===== src/rtl/intr_ctrl8_if.sv =====
// Interrupt controller request/grant bundle: host-side requests, mask writes and ack/eoi in,
// registered grant state out.
interface intr_ctrl8_if;
    logic [7:0] req;
    logic       mask_we;
    logic [7:0] mask_d;
    logic       ack;
    logic       eoi;
    logic       irq;
    logic [2:0] vec;
    logic       busy;
    logic [7:0] pend;

    modport slave  (input  req, mask_we, mask_d, ack, eoi,
                    output irq, vec, busy, pend);
    modport master (output req, mask_we, mask_d, ack, eoi,
                    input  irq, vec, busy, pend);
endinterface


===== src/rtl/intr_ctrl8.sv =====
// 8-channel edge-triggered interrupt controller, fixed or rotating priority, one grant at a time.
// req edge -> pend after 1 clk -> irq after 2 clks; host paces service with ack/eoi, extra edges stay pending.
module intr_ctrl8 #(
    parameter bit ROTATE = 1'b0
) (
    input  logic         clk,
    input  logic         rst_n,
    intr_ctrl8_if.slave  bus
);
    typedef enum logic [1:0] {S_IDLE, S_REQ, S_SERVICE} state_t;

    state_t     r_state;
    logic [7:0] r_req_q;
    logic [7:0] r_pend;
    logic [7:0] r_mask;
    logic       r_irq;
    logic [2:0] r_vec;
    logic       r_busy;
    logic [2:0] r_lp;

    state_t     w_state_nxt;
    logic       w_irq_nxt;
    logic [2:0] w_vec_nxt;
    logic       w_busy_nxt;
    logic [2:0] w_lp_nxt;
    logic [7:0] w_clr;
    logic [7:0] w_edge;
    logic [7:0] w_elig;
    logic [2:0] w_lp_eff;
    logic [2:0] w_win;
    logic       w_found;
    logic       w_abort;

    assign w_edge   = bus.req & ~r_req_q;
    assign w_elig   = r_pend & ~r_mask;
    // With lp held at 0 the rotating search order degenerates to 7..0, so one arbiter serves both modes.
    assign w_lp_eff = ROTATE ? r_lp : 3'd0;
    assign w_abort  = bus.mask_we & bus.mask_d[r_vec];

    always_comb begin
        logic [2:0] ch;
        ch      = 3'd0;
        w_win   = 3'd0;
        w_found = 1'b0;
        for (int i = 0; i < 8; i++) begin
            ch = w_lp_eff - 3'd1 - 3'(i);
            if (!w_found && w_elig[ch]) begin
                w_win   = ch;
                w_found = 1'b1;
            end
        end
    end

    always_comb begin
        w_state_nxt = r_state;
        w_irq_nxt   = r_irq;
        w_vec_nxt   = r_vec;
        w_busy_nxt  = r_busy;
        w_lp_nxt    = r_lp;
        w_clr       = 8'h00;
        case (r_state)
            S_IDLE: begin
                w_irq_nxt = 1'b0;
                if (w_found) begin
                    w_state_nxt = S_REQ;
                    w_vec_nxt   = w_win;
                    w_irq_nxt   = 1'b1;
                end
            end
            S_REQ: begin
                w_irq_nxt = 1'b1;
                // Masking the granted channel withdraws the grant even if ack arrives together.
                if (w_abort) begin
                    w_state_nxt = S_IDLE;
                    w_irq_nxt   = 1'b0;
                end else if (bus.ack) begin
                    w_state_nxt = S_SERVICE;
                    w_irq_nxt   = 1'b0;
                    w_busy_nxt  = 1'b1;
                    w_clr       = 8'h01 << r_vec;
                end
            end
            S_SERVICE: begin
                w_busy_nxt = 1'b1;
                if (bus.eoi) begin
                    w_state_nxt = S_IDLE;
                    w_busy_nxt  = 1'b0;
                    if (ROTATE) w_lp_nxt = r_vec;
                end
            end
            default: begin
                w_state_nxt = S_IDLE;
                w_irq_nxt   = 1'b0;
                w_busy_nxt  = 1'b0;
            end
        endcase
    end

    always_ff @(posedge clk or negedge rst_n) begin
        if (!rst_n) begin
            r_state <= S_IDLE;
            r_req_q <= 8'h00;
            r_pend  <= 8'h00;
            r_mask  <= 8'h00;
            r_irq   <= 1'b0;
            r_vec   <= 3'd0;
            r_busy  <= 1'b0;
            r_lp    <= 3'd0;
        end else begin
            r_state <= w_state_nxt;
            r_req_q <= bus.req;
            // A new edge on the channel being acked wins over the clear.
            r_pend  <= (r_pend & ~w_clr) | w_edge;
            if (bus.mask_we) r_mask <= bus.mask_d;
            r_irq   <= w_irq_nxt;
            r_vec   <= w_vec_nxt;
            r_busy  <= w_busy_nxt;
            r_lp    <= w_lp_nxt;
        end
    end

    assign bus.irq  = r_irq;
    assign bus.vec  = r_vec;
    assign bus.busy = r_busy;
    assign bus.pend = r_pend;
endmodule


===== src/flat_wrapper.sv =====
// flat-port wrapper written by rule: the top's interface ports become plain ports
module intr_ctrl8_flat 
#(
    parameter bit ROTATE = 1'b0
)
  (clk, rst_n, bus_req, bus_mask_we, bus_mask_d, bus_ack, bus_eoi, bus_irq, bus_vec, bus_busy, bus_pend);
  intr_ctrl8_if bus_i ();
  input  logic clk;
  input  logic rst_n;
  input wire logic [$bits(bus_i.req)-1:0] bus_req;
  input wire logic [$bits(bus_i.mask_we)-1:0] bus_mask_we;
  input wire logic [$bits(bus_i.mask_d)-1:0] bus_mask_d;
  input wire logic [$bits(bus_i.ack)-1:0] bus_ack;
  input wire logic [$bits(bus_i.eoi)-1:0] bus_eoi;
  output wire logic [$bits(bus_i.irq)-1:0] bus_irq;
  output wire logic [$bits(bus_i.vec)-1:0] bus_vec;
  output wire logic [$bits(bus_i.busy)-1:0] bus_busy;
  output wire logic [$bits(bus_i.pend)-1:0] bus_pend;
  assign bus_i.req = bus_req;
  assign bus_i.mask_we = bus_mask_we;
  assign bus_i.mask_d = bus_mask_d;
  assign bus_i.ack = bus_ack;
  assign bus_i.eoi = bus_eoi;
  assign bus_irq = bus_i.irq;
  assign bus_vec = bus_i.vec;
  assign bus_busy = bus_i.busy;
  assign bus_pend = bus_i.pend;
  intr_ctrl8 #(.ROTATE(ROTATE)) u_core (.clk(clk), .rst_n(rst_n), .bus(bus_i));
endmodule

===== config.mk =====
export PLATFORM = asap7
export DESIGN_NAME = intr_ctrl8_flat
export DESIGN_NICKNAME = d
export VERILOG_FILES = /design/src/rtl/intr_ctrl8_if.sv /design/src/rtl/intr_ctrl8.sv /design/src/flat_wrapper.sv
export SDC_FILE = /design/constraint.sdc
export NUM_CORES = 1
export LEC_CHECK = 0
export ABC_AREA = 1
export BUFFER_PORTS_ARGS = -buffer_cell BUFx2_ASAP7_75t_R
export CAP_MARGIN = 20
export CORE_AREA = 0.8 0.8 8.1 9
export CORNER = WC
export CTS_BUF_LIST = BUFx2_ASAP7_75t_R
export DETAILED_ROUTE_END_ITERATION = 8
export DIE_AREA = 0 0 8.9 9.8
export PLACE_DENSITY_LB_ADDON = 0.12
export SYNTH_ARGS = -nofsm -noshare
export SYNTH_HDL_FRONTEND = slang
export SYNTH_SLANG_ARGS = --single-unit
export TNS_END_PERCENT = 10

===== constraint.sdc =====
# times in ps, capacitances in fF
create_clock -name clk -period 335 [get_ports clk]
set_clock_uncertainty 20 [all_clocks]
set_input_delay 67 -clock clk [delete_from_list [all_inputs] [get_ports clk]]
set_output_delay 67 -clock clk [all_outputs]
set_load 2 [all_outputs]

===== asap7_excerpts/config.mk =====
# Some lines of asap7/config.mk
# The design's config.mk overrides what is set with ?=.
export DONT_USE_CELLS          = *x1p*_ASAP7* *xp*_ASAP7*
export DONT_USE_CELLS          += SDF* ICG*
export IO_PLACER_H             ?= M4
export IO_PLACER_V             ?= M5
export PLACE_DENSITY ?= 0.60
export MIN_ROUTING_LAYER       ?= M2
export MIN_CLK_ROUTING_LAYER   ?= M4
export MAX_ROUTING_LAYER       ?= M7

===== asap7_excerpts/tech.lef =====
# Some lines of asap7/lef/asap7_tech_1x_201209.lef
LAYER M1
  TYPE ROUTING ;
  DIRECTION VERTICAL ;
  PITCH 0.036 ;
  WIDTH 0.018 ;
END M1
LAYER M2
  TYPE ROUTING ;
  DIRECTION HORIZONTAL ;
  WIDTH 0.018 ;
  PITCH 0.045 0.036 ;
END M2
LAYER M3
  TYPE ROUTING ;
  DIRECTION VERTICAL ;
  PITCH 0.036 ;
  WIDTH 0.018 ;
END M3
LAYER M4
  TYPE ROUTING ;
  DIRECTION HORIZONTAL ;
  PITCH 0.048 ;
  WIDTH 0.024 ;
END M4
LAYER M5
  TYPE ROUTING ;
  DIRECTION VERTICAL ;
  PITCH 0.048 ;
  WIDTH 0.024 ;
END M5
LAYER M6
  TYPE ROUTING ;
  DIRECTION HORIZONTAL ;
  PITCH 0.064 ;
  WIDTH 0.032 ;
END M6
LAYER M7
  TYPE ROUTING ;
  DIRECTION VERTICAL ;
  PITCH 0.064 ;
  WIDTH 0.032 ;
  TYPE ROUTING ;
  DIRECTION VERTICAL ;
END M7
# Some lines of asap7/lef/asap7sc7p5t_28_R_1x_220121a.lef
SITE asap7sc7p5t
  CLASS CORE ;
  SIZE 0.054 BY 0.270 ;
END asap7sc7p5t

===== asap7_excerpts/setRC.tcl =====
# Some lines of asap7/setRC.tcl
# Resistance in kohm and capacitance in fF, per um of wire. Final timing uses extracted values instead.
set_layer_rc -layer M2 -resistance 4.62311E-02 -capacitance 1.84542E-01
set_layer_rc -layer M3 -resistance 3.63251E-02 -capacitance 1.53955E-01
set_layer_rc -layer M4 -resistance 2.03083E-02 -capacitance 1.89434E-01
set_layer_rc -layer M5 -resistance 1.93005E-02 -capacitance 1.71593E-01
set_layer_rc -layer M6 -resistance 1.18619E-02 -capacitance 1.76146E-01
set_layer_rc -layer M7 -resistance 1.25311E-02 -capacitance 1.47030E-01
set_wire_rc -signal -resistance 3.23151E-02 -capacitance 1.73323E-01
set_wire_rc -clock -resistance 5.13971E-02 -capacitance 1.44549E-01

===== asap7_excerpts/cells.lib =====
/* Excerpt of the cell library that the flow read, with its values unchanged. Cells: for some kinds
   of gate, the type with the most instances after synthesis of the first run. It also covers part
   of the worst setup path after layout of the first run. Some of that path's arcs have their delay
   table, with only the index points near the path's slews and loads. Further tables are examples,
   with their first few index points only. All files have the units and conditions of the first.
   Everything else is left out. */
/* asap7/lib/NLDM/asap7sc7p5t_AO_RVT_SS_nldm_211120.lib.gz */
library (asap7sc7p5t_AO_RVT_SS_nldm_211120) {
  delay_model : table_lookup;
  capacitive_load_unit (1,ff);
  leakage_power_unit : "1pW";
  time_unit : "1ps";
  voltage_unit : "1V";
  nom_temperature : 100;
  nom_voltage : 0.63;
  operating_conditions (PVT_0P63V_100C) {
    process : 1;
    temperature : 100;
    voltage : 0.63;
  }
  lu_table_template (delay_template_7x7_x1) {
    variable_1 : input_net_transition;
    variable_2 : total_output_net_capacitance;
  }
  cell (AOI21x1_ASAP7_75t_R) {
    area : 0.11664;
    pin (Y) {
      direction : output;
      function : "(!A1 * !B) + (!A2 * !B)";
      max_capacitance : 23.04;
      timing () {
        related_pin : "A1";
        timing_sense : negative_unate;
        timing_type : combinational;
        cell_fall (delay_template_7x7_x1) {
          index_1 ("10, 20, 40");
          index_2 ("0.36, 0.72, 1.44, 2.88");
          values ( \
            "11.0285, 12.6618, 15.9026, 22.3608", \
            "14.0961, 15.9777, 19.2885, 25.5205", \
            "18.4353, 21.0085, 25.3524, 32.6028" \
          );
        }
      }
    }
    pin (A1) {
      direction : input;
      capacitance : 1.02945;
      rise_capacitance : 1.02081;
      fall_capacitance : 1.02945;
    }
    pin (A2) {
      direction : input;
      capacitance : 0.885352;
      rise_capacitance : 0.885352;
      fall_capacitance : 0.883103;
    }
    pin (B) {
      direction : input;
      capacitance : 1.06635;
      rise_capacitance : 1.06635;
      fall_capacitance : 1.06424;
    }
  }
}
/* asap7/lib/NLDM/asap7sc7p5t_INVBUF_RVT_SS_nldm_220122.lib.gz */
library (asap7sc7p5t_INVBUF_RVT_SS_nldm_211120) {
  lu_table_template (delay_template_7x7_x1) {
    variable_1 : input_net_transition;
    variable_2 : total_output_net_capacitance;
  }
  cell (BUFx3_ASAP7_75t_R) {
    area : 0.08748;
    pin (Y) {
      direction : output;
      function : "A";
      max_capacitance : 92.16;
      timing () {
        related_pin : "A";
        timing_sense : positive_unate;
        timing_type : combinational;
        cell_fall (delay_template_7x7_x1) {
          index_1 ("20, 40");
          index_2 ("1.44, 2.88");
          values ( \
            "30.0864, 33.4763", \
            "37.0392, 40.4033" \
          );
        }
      }
    }
    pin (A) {
      direction : input;
      capacitance : 0.587707;
      rise_capacitance : 0.587656;
      fall_capacitance : 0.587707;
    }
  }
  cell (INVx1_ASAP7_75t_R) {
    area : 0.04374;
    leakage_power () {
      value : 707.158;
    }
    pin (Y) {
      direction : output;
      function : "!A";
      max_capacitance : 46.08;
    }
    pin (A) {
      direction : input;
      capacitance : 0.578766;
      rise_capacitance : 0.578766;
      fall_capacitance : 0.578112;
    }
  }
}
/* asap7/lib/NLDM/asap7sc7p5t_OA_RVT_SS_nldm_211120.lib.gz */
library (asap7sc7p5t_OA_RVT_SS_nldm_211120) {
  lu_table_template (delay_template_7x7_x1) {
    variable_1 : input_net_transition;
    variable_2 : total_output_net_capacitance;
  }
  power_lut_template (power_template_7x7_x1) {
    variable_1 : input_transition_time;
    variable_2 : total_output_net_capacitance;
  }
  cell (OAI21x1_ASAP7_75t_R) {
    area : 0.11664;
    leakage_power () {
      value : 1909.21;
    }
    pin (Y) {
      direction : output;
      function : "(!A1 * !A2) + (!B)";
      max_capacitance : 46.08;
      timing () {
        related_pin : "A2";
        timing_sense : negative_unate;
        timing_type : combinational;
        cell_rise (delay_template_7x7_x1) {
          index_1 ("10, 20");
          index_2 ("0.72, 1.44");
          values ( \
            "16.3733, 20.9956", \
            "18.913, 23.5581" \
          );
        }
      }
      internal_power () {
        related_pin : "B";
        when : "(!A1 * A2)";
        rise_power (power_template_7x7_x1) {
          index_1 ("5, 10, 20");
          index_2 ("0.72, 1.44, 2.88");
          values ( \
            "0.260313, 0.26357, 0.266428", \
            "0.255686, 0.258936, 0.263544", \
            "0.249446, 0.253824, 0.256895" \
          );
        }
      }
    }
    pin (A1) {
      direction : input;
      capacitance : 1.02824;
      rise_capacitance : 1.02824;
      fall_capacitance : 1.01848;
    }
    pin (A2) {
      direction : input;
      capacitance : 0.874367;
      rise_capacitance : 0.874367;
      fall_capacitance : 0.872499;
    }
    pin (B) {
      direction : input;
      capacitance : 1.16756;
      rise_capacitance : 1.16664;
      fall_capacitance : 1.16756;
    }
  }
}
/* asap7/lib/NLDM/asap7sc7p5t_SEQ_RVT_SS_nldm_220123.lib */
library (asap7sc7p5t_SEQ_RVT_SS_nldm_220123) {
  lu_table_template (delay_template_7x7) {
    variable_1 : input_net_transition;
    variable_2 : total_output_net_capacitance;
  }
  power_lut_template (passive_power_template_7x1) {
    variable_1 : input_transition_time;
  }
  cell (DFFASRHQNx1_ASAP7_75t_R) {
    area : 0.37908;
    leakage_power () {
      value : 4004.39;
    }
    pin (QN) {
      direction : output;
      function : "IQN";
      max_capacitance : 46.08;
      timing () {
        related_pin : "CLK";
        timing_sense : non_unate;
        timing_type : rising_edge;
        cell_fall (delay_template_7x7) {
          index_1 ("40, 80, 160");
          index_2 ("0.72, 1.44, 2.88");
          values ( \
            "92.7843, 102.134, 116.347", \
            "103.8, 113.186, 127.4", \
            "119.48, 128.851, 143.06" \
          );
        }
      }
    }
    pin (CLK) {
      direction : input;
      capacitance : 0.433982;
      rise_capacitance : 0.433982;
      fall_capacitance : 0.433396;
      internal_power () {
        when : "(!D * !RESETN * !SETN * !QN)";
        rise_power (passive_power_template_7x1) {
          index_1 ("5, 10");
          values ( \
            "0.212268, 0.210696" \
          );
        }
      }
    }
    pin (D) {
      direction : input;
      capacitance : 0.527811;
      rise_capacitance : 0.527811;
      fall_capacitance : 0.521693;
    }
    pin (RESETN) {
      direction : input;
      capacitance : 0.704025;
      rise_capacitance : 0.704025;
      fall_capacitance : 0.701066;
    }
    pin (SETN) {
      direction : input;
      capacitance : 1.02641;
      rise_capacitance : 1.02641;
      fall_capacitance : 1.0259;
    }
    ff (IQN,IQNN) {
      clear : "!SETN";
      clocked_on : "CLK";
      next_state : "!D";
      preset : "!RESETN";
    }
  }
}
/* asap7/lib/NLDM/asap7sc7p5t_SIMPLE_RVT_SS_nldm_211120.lib.gz */
library (asap7sc7p5t_SIMPLE_RVT_SS_nldm_211120) {
  lu_table_template (delay_template_7x7_x1) {
    variable_1 : input_net_transition;
    variable_2 : total_output_net_capacitance;
  }
  cell (NAND2x1_ASAP7_75t_R) {
    area : 0.08748;
    leakage_power () {
      value : 1019.9;
    }
    pin (Y) {
      direction : output;
      function : "(!A) + (!B)";
      max_capacitance : 46.08;
      timing () {
        related_pin : "A";
        timing_sense : negative_unate;
        timing_type : combinational;
        cell_rise (delay_template_7x7_x1) {
          index_1 ("10, 20, 40");
          index_2 ("0.72, 1.44");
          values ( \
            "16.7544, 21.5823", \
            "20.3222, 25.1208", \
            "27.0473, 32.5429" \
          );
        }
      }
    }
    pin (A) {
      direction : input;
      capacitance : 0.924899;
      rise_capacitance : 0.924899;
      fall_capacitance : 0.89242;
    }
    pin (B) {
      direction : input;
      capacitance : 0.924444;
      rise_capacitance : 0.924352;
      fall_capacitance : 0.924444;
    }
  }
  cell (NOR2x1_ASAP7_75t_R) {
    area : 0.08748;
    leakage_power () {
      value : 1352.53;
    }
    pin (Y) {
      direction : output;
      function : "(!A * !B)";
      max_capacitance : 46.08;
    }
    pin (A) {
      direction : input;
      capacitance : 0.940205;
      rise_capacitance : 0.913092;
      fall_capacitance : 0.940205;
    }
    pin (B) {
      direction : input;
      capacitance : 0.955654;
      rise_capacitance : 0.955654;
      fall_capacitance : 0.953931;
    }
  }
}

### After elaboration in Yosys (flattened, before gate mapping)

Index checks and enable logic that the tools add are counted.

* add/subtract/negate cells: 0
* multipliers: 0
* div/mod/pow operators: 0
* magnitude comparators: 1
* eq/ne operators: 7
* shifts and indexed selects: 1
* mux-type cells: 34
* bitwise gates (word level): 9
* reduce and logical (&&, ||, !) cells: 18

Operator list (count)
* 8-bit AND: 3
* 3-bit 2-to-1 mux: 8
* 8-bit 2-to-1 mux: 3
* 8-bit inverter: 3
* 1-bit 2-to-1 mux: 15
* 2-bit 2-to-1 mux: 4
* 8-bit OR: 1
* 1-bit by 3-bit << shifter with 8-bit output, first input constant: 1
* 1-bit logical AND: 7
* 1-bit zero test: 7
* 2-bit inequality test, second input constant: 3
* 1-bit one-hot mux with 3 select lines: 2
* 2-bit one-hot mux with 3 select lines: 1
* 3-bit AND reduction: 2
* 3-bit by 4-bit less-than comparator with 1-bit output, second input constant: 1
* 1-bit binary-select mux with 3-bit select: 1
* 3-bit by 2-bit inequality test with 1-bit output, second input constant: 1
* 2-bit by 1-bit equality test with 1-bit output, second input constant: 1
* 2-bit equality test, second input constant: 1
* 2-bit zero test: 1
* 2-bit by 1-bit inequality test with 1-bit output, second input constant: 1
* 2-bit AND reduction: 1
* 1-bit AND: 1
* 1-bit inverter: 1

* register bits: 31
* bits in latches: 0
* RAM bits: 0
* memory bits (read-only): 0
* input port bits: 21
* output and inout port bits: 13
* logic and storage cells: 77
* memories: 0

### Depth between registers and ports, before layout

Gate-level depths: netlist of the first run.

* depth after elaboration: 26
* mapped depth: 9
* gate-level depth less buffers: 8

### Worst setup path after synthesis of the first run

OpenSTA, ideal clock, no wires.

* path type: register to register
* start: register u_core.r_pend[3], in the netlist u_core.bus.pend[3]
* end: register u_core.r_irq, in the netlist u_core.bus.irq
* setup time: 36.5 ps
* arrival time: 325.3 ps
* setup slack: -46.8 ps
* cell stages (with the launch flop): 8
* buffers on the path: 0
* period minus slack after synthesis: 381.8 ps
* path through: DFFASRHQNx1 > INVx4 > NAND2x2 > OAI21x1 > NOR3x1 > AOI21x1 > AOI21x1 > NAND2x2

* word-level cells in the longest chain between the ends: 14

Ends and longest elaborated chain
* start, declared: RTL line intr_ctrl8.sv:14 `logic [7:0] r_pend;`
* start signal, assigned: RTL line intr_ctrl8.sv:113 `r_pend <= (r_pend & ~w_clr) | w_edge;`
* 8-bit AND *: RTL line intr_ctrl8.sv:35 `assign w_elig = r_pend & ~r_mask;`
* 1-bit logical AND *: RTL line intr_ctrl8.sv:47 `if (!w_found && w_elig[ch]) begin`
* 1-bit 2-to-1 mux *: RTL line intr_ctrl8.sv:47
* 1-bit zero test: RTL line intr_ctrl8.sv:47
* 1-bit logical AND: RTL line intr_ctrl8.sv:47
* 1-bit 2-to-1 mux *: RTL line intr_ctrl8.sv:47
* 1-bit zero test: RTL line intr_ctrl8.sv:47
* 1-bit logical AND: RTL line intr_ctrl8.sv:47
* 1-bit 2-to-1 mux *: RTL line intr_ctrl8.sv:47
* 1-bit zero test: RTL line intr_ctrl8.sv:47
* 1-bit logical AND: RTL line intr_ctrl8.sv:47
* 1-bit 2-to-1 mux *: RTL line intr_ctrl8.sv:47
* 1-bit 2-to-1 mux *: RTL line intr_ctrl8.sv:64 `if (w_found) begin`
* 1-bit one-hot mux with 3 select lines *: RTL line intr_ctrl8.sv:61 `case (r_state)`
* end signal, assigned: RTL line intr_ctrl8.sv:115 `r_irq <= w_irq_nxt;`
* end, declared: RTL line intr_ctrl8.sv:16 `logic r_irq;`

Mark *: on every way between the ends. The rest lies on a longest branch, timed or not.
A chain may end at the register's enable or synchronous reset.

### Worst setup path after layout of the first run

* start: register u_core.r_vec[0], in the netlist u_core.bus.vec[0]
* end: register u_core.r_busy, in the netlist u_core.bus.busy

* word-level cells in the longest chain between the ends: 5

Ends and longest elaborated chain
* start, declared: RTL line intr_ctrl8.sv:17 `logic [2:0] r_vec;`
* start signal, assigned: RTL line intr_ctrl8.sv:116 `r_vec <= w_vec_nxt;`
* 1-bit binary-select mux with 3-bit select: RTL line intr_ctrl8.sv:38 `assign w_abort = bus.mask_we & bus.mask_d[r_vec];`
* 1-bit 2-to-1 mux (implied by the code): RTL line intr_ctrl8.sv:38
* 1-bit AND: RTL line intr_ctrl8.sv:38
* 2-bit inequality test (no source line)
* 3-bit AND reduction (no source line)
* end signal, assigned: RTL line intr_ctrl8.sv:117 `r_busy <= w_busy_nxt;`
* end, declared: RTL line intr_ctrl8.sv:18 `logic r_busy;`

Every way passes these cells. The select of a mux whose other input is x is not followed.

### Use of the excerpt's cells after synthesis of the first run

Cells by type
* DFFASRHQNx1: count 31, area 11.751 µm²
* NAND2x1: count 19, area 1.662 µm²
* OAI21x1: count 18, area 2.100 µm²
* INVx1: count 16, area 0.700 µm²
* NOR2x1: count 12, area 1.050 µm²
* AOI21x1: count 9, area 1.050 µm²
* other types (17): count 60, area 6.838 µm²
* total: count 165, area 25.150 µm²

### Cell delays on the worst setup path of the routed design of the first run

Loads are pin plus wire capacitance. Wire resistance can move a delay away from a plain table lookup.

* path type: register to register
* launch clock arrival: 75.8 ps

Arcs
* DFFASRHQNx1: arc CLK to QN, transitions rise to fall, input wire delay 0.0 ps, input transition 47.2 ps, fanout 1, load 1.15 fF, cell delay 100.4 ps, arrival at the output 176.1 ps
* BUFx6f: arc A to Y, transitions fall to fall, input wire delay 0.1 ps, input transition 40.4 ps, fanout 6, load 13.42 fF, cell delay 45.6 ps, arrival at the output 221.8 ps
* NAND2x1: arc A to Y, transitions fall to rise, input wire delay 1.9 ps, input transition 32.3 ps, fanout 1, load 1.09 fF, cell delay 27.1 ps, arrival at the output 250.8 ps
* AOI21x1: arc A1 to Y, transitions rise to fall, input wire delay 0.1 ps, input transition 29.5 ps, fanout 2, load 1.86 fF, cell delay 24.1 ps, arrival at the output 274.9 ps
* OAI21x1: arc A1 to Y, transitions fall to rise, input wire delay 0.2 ps, input transition 28.3 ps, fanout 1, load 1.10 fF, cell delay 24.4 ps, arrival at the output 299.5 ps
* AOI21x1: arc A1 to Y, transitions rise to fall, input wire delay 0.1 ps, input transition 30.3 ps, fanout 1, load 1.15 fF, cell delay 20.9 ps, arrival at the output 320.4 ps
* BUFx6f: arc A to Y, transitions fall to fall, input wire delay 0.0 ps, input transition 22.6 ps, fanout 9, load 11.41 fF, cell delay 38.2 ps, arrival at the output 358.7 ps
* BUFx3: arc A to Y, transitions fall to fall, input wire delay 1.1 ps, input transition 27.5 ps, fanout 2, load 2.11 fF, cell delay 34.1 ps, arrival at the output 393.9 ps
* OAI21x1: arc A2 to Y, transitions fall to rise, input wire delay 0.4 ps, input transition 15.1 ps, fanout 1, load 0.75 fF, cell delay 17.9 ps, arrival at the output 412.1 ps

* arrival time: 412.2 ps
* data required time: 359.8 ps
* setup slack: -52.4 ps

==> impl_results.md, run 1 <==
- # setup viols final: 26
- Max FO, Critical Path: 9
- Post-synthesis cell count: 165
- Critical path data required time: 360 ps
- Slew Limit Headroom: 35.39%
- Final ANT Viol Nets: 0
- Failing checks: setup timing
- # DRC: 0
- CTS sink cnt: 31
- Worst-margin pin slew: 206.8 ps
- CTS H-tree depth: 2
- Vias in the first global route: 1,740
- First-pass GRT wire length: 775 um
- Crit-path cells: BUFx6f -> NAND2x1 -> AOI21x1 -> OAI21x1 -> AOI21x1 -> BUFx6f -> BUFx3 -> OAI21x1
- Max-slew violations: 0
- Port Buffers: 33
- RSZ-0062 raised after global routing: yes
- Area leader, netlist: DFFASRHQNx1
- Post-synthesis instance area: 25.15 um2
- Worst hold path type: in2reg
- Routability congestion estimate: 0.5221
- Maximum vdd drop: 2.744 mV
- CP max stage delay: 100 ps
- GRT overflow: 0
- Longest Clk Path Bufs: 2
- Row count: 30
- WS Path Type: reg2reg
- Power Density: 11,460 nW/um2
- Final period util: 115.6%
- Max_cap viols: 0
- Cts bufs inserted: 5
- Starting DRT DRC Count: 11
- Status: complete, but fails checks
- GRT Total Usage: 7.139%
- Routed vias/inst: 5.000
- Worst endpoint data arrival time: 412 ps
- WL M3: 229 um
- Initial Utilization: 42.59%
- Wire length on M2: 189 um
- Vert. Die Dim: 9.800 um
- Final Hold Viols: 0
- WP buf/inv: 3
- M4 WL: 28 um
- Clock transition at the registers of the reported paths: 49 ps
- F_max: 2581 MHz
- Total wire length: 465 um
- Synth top area share: 46.72%
- Syn-to-layout area delta: 44.46%
- Largest net degree at the start of global routing: 32
- Post-layout minimum cycle time: 387.4 ps
- Synthesis-stage register bit count: 31
- Final WS setup: -52.39 ps
- Sequential fraction of the synthesis area: 46.72%
- Root buf cell: BUFx2
- Core area: 59.05 um2
- Vias: 1,775
- Worst Setup Start Kind: flip-flop
- DR pass1 iterations: 4
- Lkg Pwr: 365.1 nW
- Syn Area/Cell: 0.1524 um2
- WL/cell: 1.310 um
- ANT cells: 0
- Dominant delay contributor by cell family on the critical path: buffers and inverters
- Die ar.: 87.22 um2
- Yosys cell types: 23
- Placed Cells: 320
- IO Count: 34
- Net count, final: 315
- Main area contributors after synthesis: DFFASRHQNx1, OAI21x1, NAND2x1
- Share of post-route cells with drive strength above 1: 44.75%
- CP max stage cell: DFFASRHQNx1
- Worst skew pair latency: 76 ps
- Finished Layout Cells: 355
- Sum of negative setup slack: -793.1 ps
- Synth warn: 1
- Post-DP HPWL: 357.5 um
- Crit path capture type: flip-flop
- Tot Pwr: 0.4165 mW
- Clock tree from TritonCTS: built
- Chip width: 8.900 um
-- routing by layer --
| layer | global-route usage (%) | vias to the layer above | part of all wire [%] |
|---|---|---|---|
| M5 | 2.605 | 0 | 3.7 |
| M3 | 14.14 | 68 | 49 |
| M1 | - | 751 | - |
| M2 | 15.73 | 932 | 41 |
| M4 | 2.499 | 24 | 6.0 |
| M7 | 0 | - | 0 |
| M6 | 0 | 0 | 0 |
-- worst paths after layout --
| check | slack [ps] | to | depth (start not counted) | from |
|---|---|---|---|---|
| max in group asynchronous | 217 | u_core.bus.busy | 2 | rst_n |
| hold / removal | 18 | u_core.r_req_q[2] | 3 | bus_req[2] |
| hold reg to reg | 66 | u_core.bus.pend[4] | 2 | u_core.r_req_q[4] |
| setup reg to reg | -52 | u_core.bus.busy | 8 | u_core.bus.vec[0] |
| min in group asynchronous | 22 | u_core.r_req_q[0] | 2 | rst_n |
| setup / recovery | -52 | u_core.bus.busy | 8 | u_core.bus.vec[0] |
-- cell families after synthesis --
logic type / synth area share [%]
AND/OR/NAND/NOR: 25.51
AO/OA/AOI/OAI: 17.62
flip-flops: 46.72
buffers and inverters: 9.971
other: 0.1739
-- flip-flops by register name, indices dropped and copies added, names as in the netlist --
| name | count |
|---|---|
| u_core.bus.busy | 1 |
| u_core.bus.irq | 1 |
| u_core.bus.pend | 8 |
| u_core.bus.vec | 3 |
| u_core.r_mask | 8 |
| u_core.r_req_q | 8 |
| u_core.r_state | 2 |
-- timing repair --
action,in CTS,in global routing
gates resized for setup,40,0
setup endpoints to repair,26,26
pin swaps,2,1
endpoints found under the hold margin,22,3
hold buffers,23,3
setup buffers,1,0
-- where the power goes --
part | leakage (nW) | internal (mW) | switching [mW]
registers | 80.7 | 0.106 | 0.0139
logic | 277 | 0.118 | 0.134
clock network | 7.19 | 0.0142 | 0.0300
total | 365 | 0.238 | 0.178
-- layout by cell type (no fill, tap or decap), drive strengths merged --
cell type and instances:
AND2 2, AO21 12, AOI21 9, BUF 103, CKINVDC 1, DFFASRHQN 31
INV 27, NAND2 25, NOR2 12, NOR3 10, OA21 2, OAI21 18
OR2 1, OR3 11, TIEHI 31
-- metrics by stage --
| stage | cell area (um2) | util [%] | hold WS, ps | worst slack, ps |
|---|---|---|---|---|
| 2_1_floorplan | 26.46 | - | 18.75 | -41.15 |
| 3_3_place_gp | 32.83 | 55.60 | 56.72 | -43.28 |
| 3_5_place_dp | 32.83 | 55.60 | 56.73 | -45.07 |
| 4_1_cts | 36.11 | 61.16 | 0.6997 | -52.23 |
| 5_1_grt | 36.33 | 61.53 | 12.18 | -62.69 |
| 6_report | 36.33 | 61.53 | 17.75 | -52.39 |
-- tightest hold or removal path: cells and delay by family --
| family | cells | cell delay, ps |
|---|---|---|
| buf+inv | 3 | 78 |
-- cell type report --
class / count / area, um2
sequential: 31 / 11.75
multi-input combinational: 102 / 10.85
clock buffer: 5 / 0.3645
inverter: 25 / 1.793
timing repair buffer: 98 / 8.281
tap: 60 / 1.750
clock inverter: 3 / 0.1895
tie: 31 / 1.356
fill: 356 / 22.72
-- synthesized netlist by cell type (all sizes together) --
cell type,count
NOR3,10
DFFASRHQN,31
NAND2,25
CKINVDC,1
AND2,2
OR2,1
BUF,6
OA21,2
AO21,12
AOI21,9
INV,24
OAI21,18
OR3,11
TIEHI,1
NOR2,12
Power figures use the tool's default switching activity.
==> run 2, diff against run 1 <==
- clock period: 335 -> 470 ps (I/O delays scaled with it)
==> run 2 against run 1 <==
Effect of this change: largest power group unchanged; cell count shrank 15%; combinational power fell by 48%; the flow now finishes without violations; sequential share of layout area rose by 5.2 points; sequential power is 23% lower; critical path depth up 1; die area did not move; setup slack better by 89 ps; total power down 38%.
==> impl_results.md, run 2 (synthesis results as in run 1) <==
- Status: finished, final reports clean
- Most common cell after layout, fill and taps aside: BUFx2
- WL/cell: 1.470 um
- First-pass GRT wire length: 736 um
- Post-layout minimum cycle time: 433.2 ps
- CTS H-tree depth: 2
- Tot Pwr: 0.2577 mW
- GRT overflow: 0
- Syn-to-layout area delta: 24.52%
- Share of post-route cells with drive strength above 1: 30.99%
- DR pass1 iterations: 2
- Worst hold path startpoint: bus_req[3]
- Starting DRT DRC Count: 15
- Clock share of power: 13.1%
- Cell internal pwr: 0.1373 mW
- Slew Limit Headroom: 33.21%
- Longest Clk Path Bufs: 2
- R2r startpoint: u_core.bus.vec[0]
- R2R cell count: 9
- WS Path Type: reg2reg
- CTS sink cnt: 31
- Die ar.: 87.22 um2
- Worst hold path type: in2reg
- Vias: 1,624
- Max-slew violations: 0
- Routability congestion estimate: 0.5189
- Clock tree from TritonCTS: built
- Share of power burned in registers: 35.9%
- # hold bufs at CTS: 8
- Worst-margin pin slew: 213.7 ps
- Final Hold Viols: 0
- Max FO, Critical Path: 10
- Chip width: 8.900 um
- Crit path capture type: flip-flop
- GRT Total Usage: 6.813%
- Lkg Pwr: 261.0 nW
- PostCTS Resize Cnt: 0
- Hold depth: 2
- Maximum vdd drop: 2.191 mV
- Post-CTS setup buffer count: 0
- RSZ-0062 raised after global routing: no
- Row count: 30
- Worst endpoint data arrival time: 460 ps
- Switch share: 46.61%
- F_max: 2308 MHz
- IO Count: 34
- Setup slack, reg-to-reg: 37 ps
- Cts bufs inserted: 5
- Post-DP HPWL: 349.2 um
- Commonest non-fill, non-tap cells in the layout: BUFx2, DFFASRHQNx1, TIEHIx1
- Root buf cell: BUFx2
- Final period util: 92.17%
- Critical path data required time: 497 ps
- # DRC: 0
- Initial Utilization: 42.59%
- Max_cap viols: 0
- Net Sw Power: 0.1201 mW
- Crit Reg-Reg Endpoint: u_core.bus.pend[6]
- ANT cells: 0
- Power Density: 8228 nW/um2
- Core area: 59.05 um2
- Vert. Die Dim: 9.800 um
- Vias in the first global route: 1,706
- Net count, final: 262
- # setup viols final: 0
- Total wire length: 444 um
- Worst Setup Start Kind: flip-flop
- Sum of negative setup slack: 0 ps
- Combinational share of power: 51.1%
- Final ANT Viol Nets: 0
- Clock transition at the registers of the reported paths: 52 ps
- Port Buffers: 33
- Largest net degree at the start of global routing: 32
- Routed vias/inst: 5.377
- Worst skew pair latency: 78 ps
- Post-layout util: 53.04%
- Hold Crit Endpoint: u_core.r_req_q[3]
==> run 2: cell count changes in the layout (fill, tap and decap cells not counted) <==
cell    previous run  this run
INVx1             12        16
INVx4              1         2
BUFx3             13         2
INVx2              8         4
BUFx6f            13         0
INVx3              5         4
BUFx2             77        48
==> run 2: how the worst max path moves through the flow <==
stage,startpoint,slack [ps],cells past startpoint,endpoint
after floorplan,u_core.bus.pend[3],88,7,u_core.bus.irq
after global placement,u_core.bus.vec[0],51,9,u_core.bus.pend[5]
after detailed placement,u_core.bus.vec[0],48,9,u_core.bus.pend[2]
after CTS,u_core.bus.vec[0],38,9,u_core.bus.pend[6]
after global routing,u_core.bus.vec[0],17,9,u_core.bus.pend[4]
final,u_core.bus.vec[0],37,9,u_core.bus.pend[6]
==> run 2: through the flow <==
stage          setup slack (ps)  std cells  instance area [um2]  hold slack (ps)
2_1_floorplan             88.22        195                26.46            45.75
3_3_place_gp              51.06        286                30.14            68.02
3_5_place_dp              47.58        286                30.14            66.88
4_1_cts                   38.06        302                31.32            12.59
5_1_grt                   17.45        302                31.32            6.523
6_report                  36.81        302                31.32            16.09
==> run 2: power by group through the flow <==
stage	logic [mW]	clock network, mW	registers (mW)
2_1_floorplan	0.118	0	0.0885
3_3_place_gp	0.131	0	0.0945
3_5_place_dp	0.132	0	0.0944
4_1_cts	0.133	0.0344	0.0927
5_1_grt	0.140	0.0368	0.0939
6_report	0.132	0.0337	0.0924
==> run 2: critical path, cell delays in order (launching register included) <==
cell and delay (ps):
DFFASRHQNx1 95, BUFx3 60, CKINVDCx16 23, NAND2x2 14, AOI21x1 26, OAI21x1 21, AOI21x1 23, BUFx3 56
NOR3x1 35, OAI21x1 23
==> run 2: area by class of cell <==
cell class,instances,area (um2)
Sequential cell,31,11.75
Inverter,25,1.706
Tie cell,31,1.356
Clock buffer,5,0.3645
Clock inverter,3,0.2333
Multi-Input combinational cell,102,10.85
Tap cell,60,1.750
Fill cell,372,27.73
Timing Repair Buffer,45,3.310
==> run 2: per-layer routing <==
| layer | global-route usage, % | wire (um) | up-vias |
|---|---|---|---|
| M2 | 14.08 | 164 | 876 |
| M7 | 0 | 0 | - |
| M4 | 2.595 | 31 | 27 |
| M5 | 2.508 | 16 | 0 |
| M6 | 0 | 0 | 0 |
| M3 | 14.07 | 230 | 76 |
| M1 | - | - | 645 |
==> run 3, diff against run 2 <==
- ABC_AREA: 1 -> unset
- ABC_CLOCK_PERIOD_IN_PS: unset -> 470
- CORE_AREA: 0.8 0.8 8.1 9 -> 0.8 0.8 7.6 8.5
- DIE_AREA: 0 0 8.9 9.8 -> 0 0 8.4 9.3
==> run 3 against run 2 <==
Effect of this change: die area is 10% lower; via count is 2.4% higher; clock power is 5% lower; non-clock buffer count is 4 higher; critical path depth is 2 lower; sequential share of layout area is 3.6 points higher; cell count is 8.3% lower.
==> impl_results.md, run 3 <==
- Commonest non-fill, non-tap cells in the layout: BUFx2, DFFASRHQNx1, TIEHIx1
- Final hold slack: 18.75 ps
- Critical path data required time: 500 ps
- DR pass1 iterations: 4
- Largest net degree at the start of global routing: 32
- Vias in the first global route: 1,586
- Clock transition at the registers of the reported paths: 47 ps
- Initial Utilization: 42.97%
- Port Buffers: 33
- Root buf cell: BUFx2
- Compound-cell area share of the yosys netlist: 23.07%
- Synth warn: 1
- Area leader, netlist: DFFASRHQNx1
- Cell area after placement: 27.40 um2
- CTS sink cnt: 31
- R2r startpoint: u_core.bus.vec[1]
- Post-synth top flop: DFFASRHQNx1
- Routability congestion estimate: 0.5259
- Max FO, Critical Path: 5
- Lkg Pwr: 247.4 nW
- Worst hold path type: in2reg
- Count leader, synth: DFFASRHQNx1
- Main area contributors after synthesis: DFFASRHQNx1, AO21x1, AO221x1
- Area occupied by multi-input gates: 8.646 um2
- Die ar.: 78.12 um2
- WL/cell: 1.639 um
- # setup viols final: 0
- XOR/XNOR Fraction of Synth Area: 0%
- # fillers: 273
- IO Count: 34
- Synthesis-stage register bit count: 31
- First-pass GRT wire length: 726 um
- Clock tree from TritonCTS: built
- WS Path Type: reg2reg
- Status: finished, final reports clean
- Hold depth: 2
- Starting DRT DRC Count: 60
- Synth top area share: 53.59%
- Share of post-route cells with drive strength above 1: 34.39%
- Worst endpoint data arrival time: 474 ps
- Routed vias/inst: 6.004
- Final Instance Area: 28.55 um2
- Row count: 28
- Syn-to-layout area delta: 30.19%
- Crit Reg-Reg Endpoint: u_core.bus.busy
- Post-layout minimum cycle time: 443.9 ps
- Worst Setup Start Kind: flip-flop
- Final ANT Viol Nets: 0
- Largest family of logic cells by synthesized area: compound AO/OA/AOI/OAI gates
- F_max: 2253 MHz
- Slew Limit Headroom: 35.28%
- Placed Cells: 261
- Max_cap viols: 0
- Hold Crit Endpoint: u_core.r_req_q[2]
- Total wire length: 454 um
- Vias: 1,663
- Post-DP HPWL: 358.4 um
- Most common cell after layout, fill and taps aside: BUFx2
- Net count, final: 241
- GRT overflow: 0
- Final Hold Viols: 0
- # DRC: 0
- ANT cells: 0
- Maximum vdd drop: 1.296 mV
- Sequential fraction of the synthesis area: 53.59%
- Longest Clk Path Bufs: 2
- Setup slack, reg-to-reg: 26 ps
- Yosys cell types: 28
- Syn Area/Cell: 0.1589 um2
- FF+latch area: 11.75 um2
- GRT Total Usage: 7.612%
- Max-slew violations: 0
- Finished Layout Cells: 277
- PostCTS Resize Cnt: 0
- Cts bufs inserted: 5
- R2R cell count: 7
- Crit path capture type: flip-flop
- Post-synthesis cell count: 138
- Post-synthesis adder-cell area fraction: 0%
- Power Density: 7343 nW/um2
- Post-synthesis instance area: 21.93 um2
- Worst hold path startpoint: bus_req[2]
- Tot Pwr: 0.2096 mW
- Final period util: 94.45%
- Vert. Die Dim: 9.300 um
- Chip width: 8.400 um
- Sum of negative setup slack: 0 ps
- Post-synth ARST share: 100.0%
- CTS H-tree depth: 2
- Core area: 51.03 um2
- Worst skew pair latency: 76 ps
- Simple-gate share of the synthesized area: 16.36%
- Top post-synthesis cells by count: DFFASRHQNx1, INVx1, AO21x1
- Worst-margin pin slew: 207.1 ps
- RSZ-0062 raised after global routing: no
[run 3: cell families (layout without fill, tap and decap cells)]
logic type | count (synthesis) | count (layout)
simple gates | 39 | 39
flops | 31 | 31
buf+inv | 24 | 77
other cells | 1 | 31
compound gates | 43 | 43
[run 3: report_power, final]
part,internal [mW],switching (mW),leakage (nW),total [mW]
combinational,0.0473,0.0491,158,0.0966
sequential,0.0704,0.0106,82.0,0.0810
clock,0.0121,0.0199,7.31,0.0320
[run 3: per-layer routing]
metal	part of all wire, %	routed length, um	GRT usage (%)
M7	0	0	0
M6	0	0	0
M5	5.5	25	3.480
M4	6.8	31	2.988
M3	52	234	15.67
M2	36	162	15.16
[run 3: final cells by class]
cell class	count	area share, %
Clock buffer	7	1.788
Tie cell	31	4.750
Sequential cell	31	41.16
Clock inverter	1	0.2043
Multi-Input combinational cell	82	30.29
Timing Repair Buffer	49	12.77
Inverter	20	3.320
Tap cell	56	5.720
[run 3: through the flow]
stage          utilization [%]  setup slack, ps
2_1_floorplan                -            15.93
3_3_place_gp             53.69            36.54
3_5_place_dp             53.69            32.34
4_1_cts                  55.94            24.82
5_1_grt                  55.94            11.53
6_report                 55.94            26.07
[run 3: worst max path at each step]
stage	end	slack, ps	from
after floorplan	u_core.r_state[0]	16	u_core.bus.vec[1]
after global placement	u_core.bus.busy	37	u_core.bus.vec[1]
after detailed placement	u_core.bus.busy	32	u_core.bus.vec[1]
after CTS	u_core.bus.busy	25	u_core.bus.vec[1]
after global routing	u_core.bus.busy	12	u_core.bus.vec[1]
final	u_core.bus.busy	26	u_core.bus.vec[1]
[run 3: critical path, stage by stage (launching register included)]
cell and delay (ps):
DFFASRHQNx1 107, BUFx2 52, AND2x4 35, AO21x1 32, AO221x1 48, BUFx2 39, NAND2x1 35, AO221x1 49
[run 3: repair_timing]
item / in CTS / in global routing
hold endpoints to repair: 8 / 0
setup buffers: 0 / 0
hold buffers: 8 / 0
setup endpoints to repair: 0 / 0
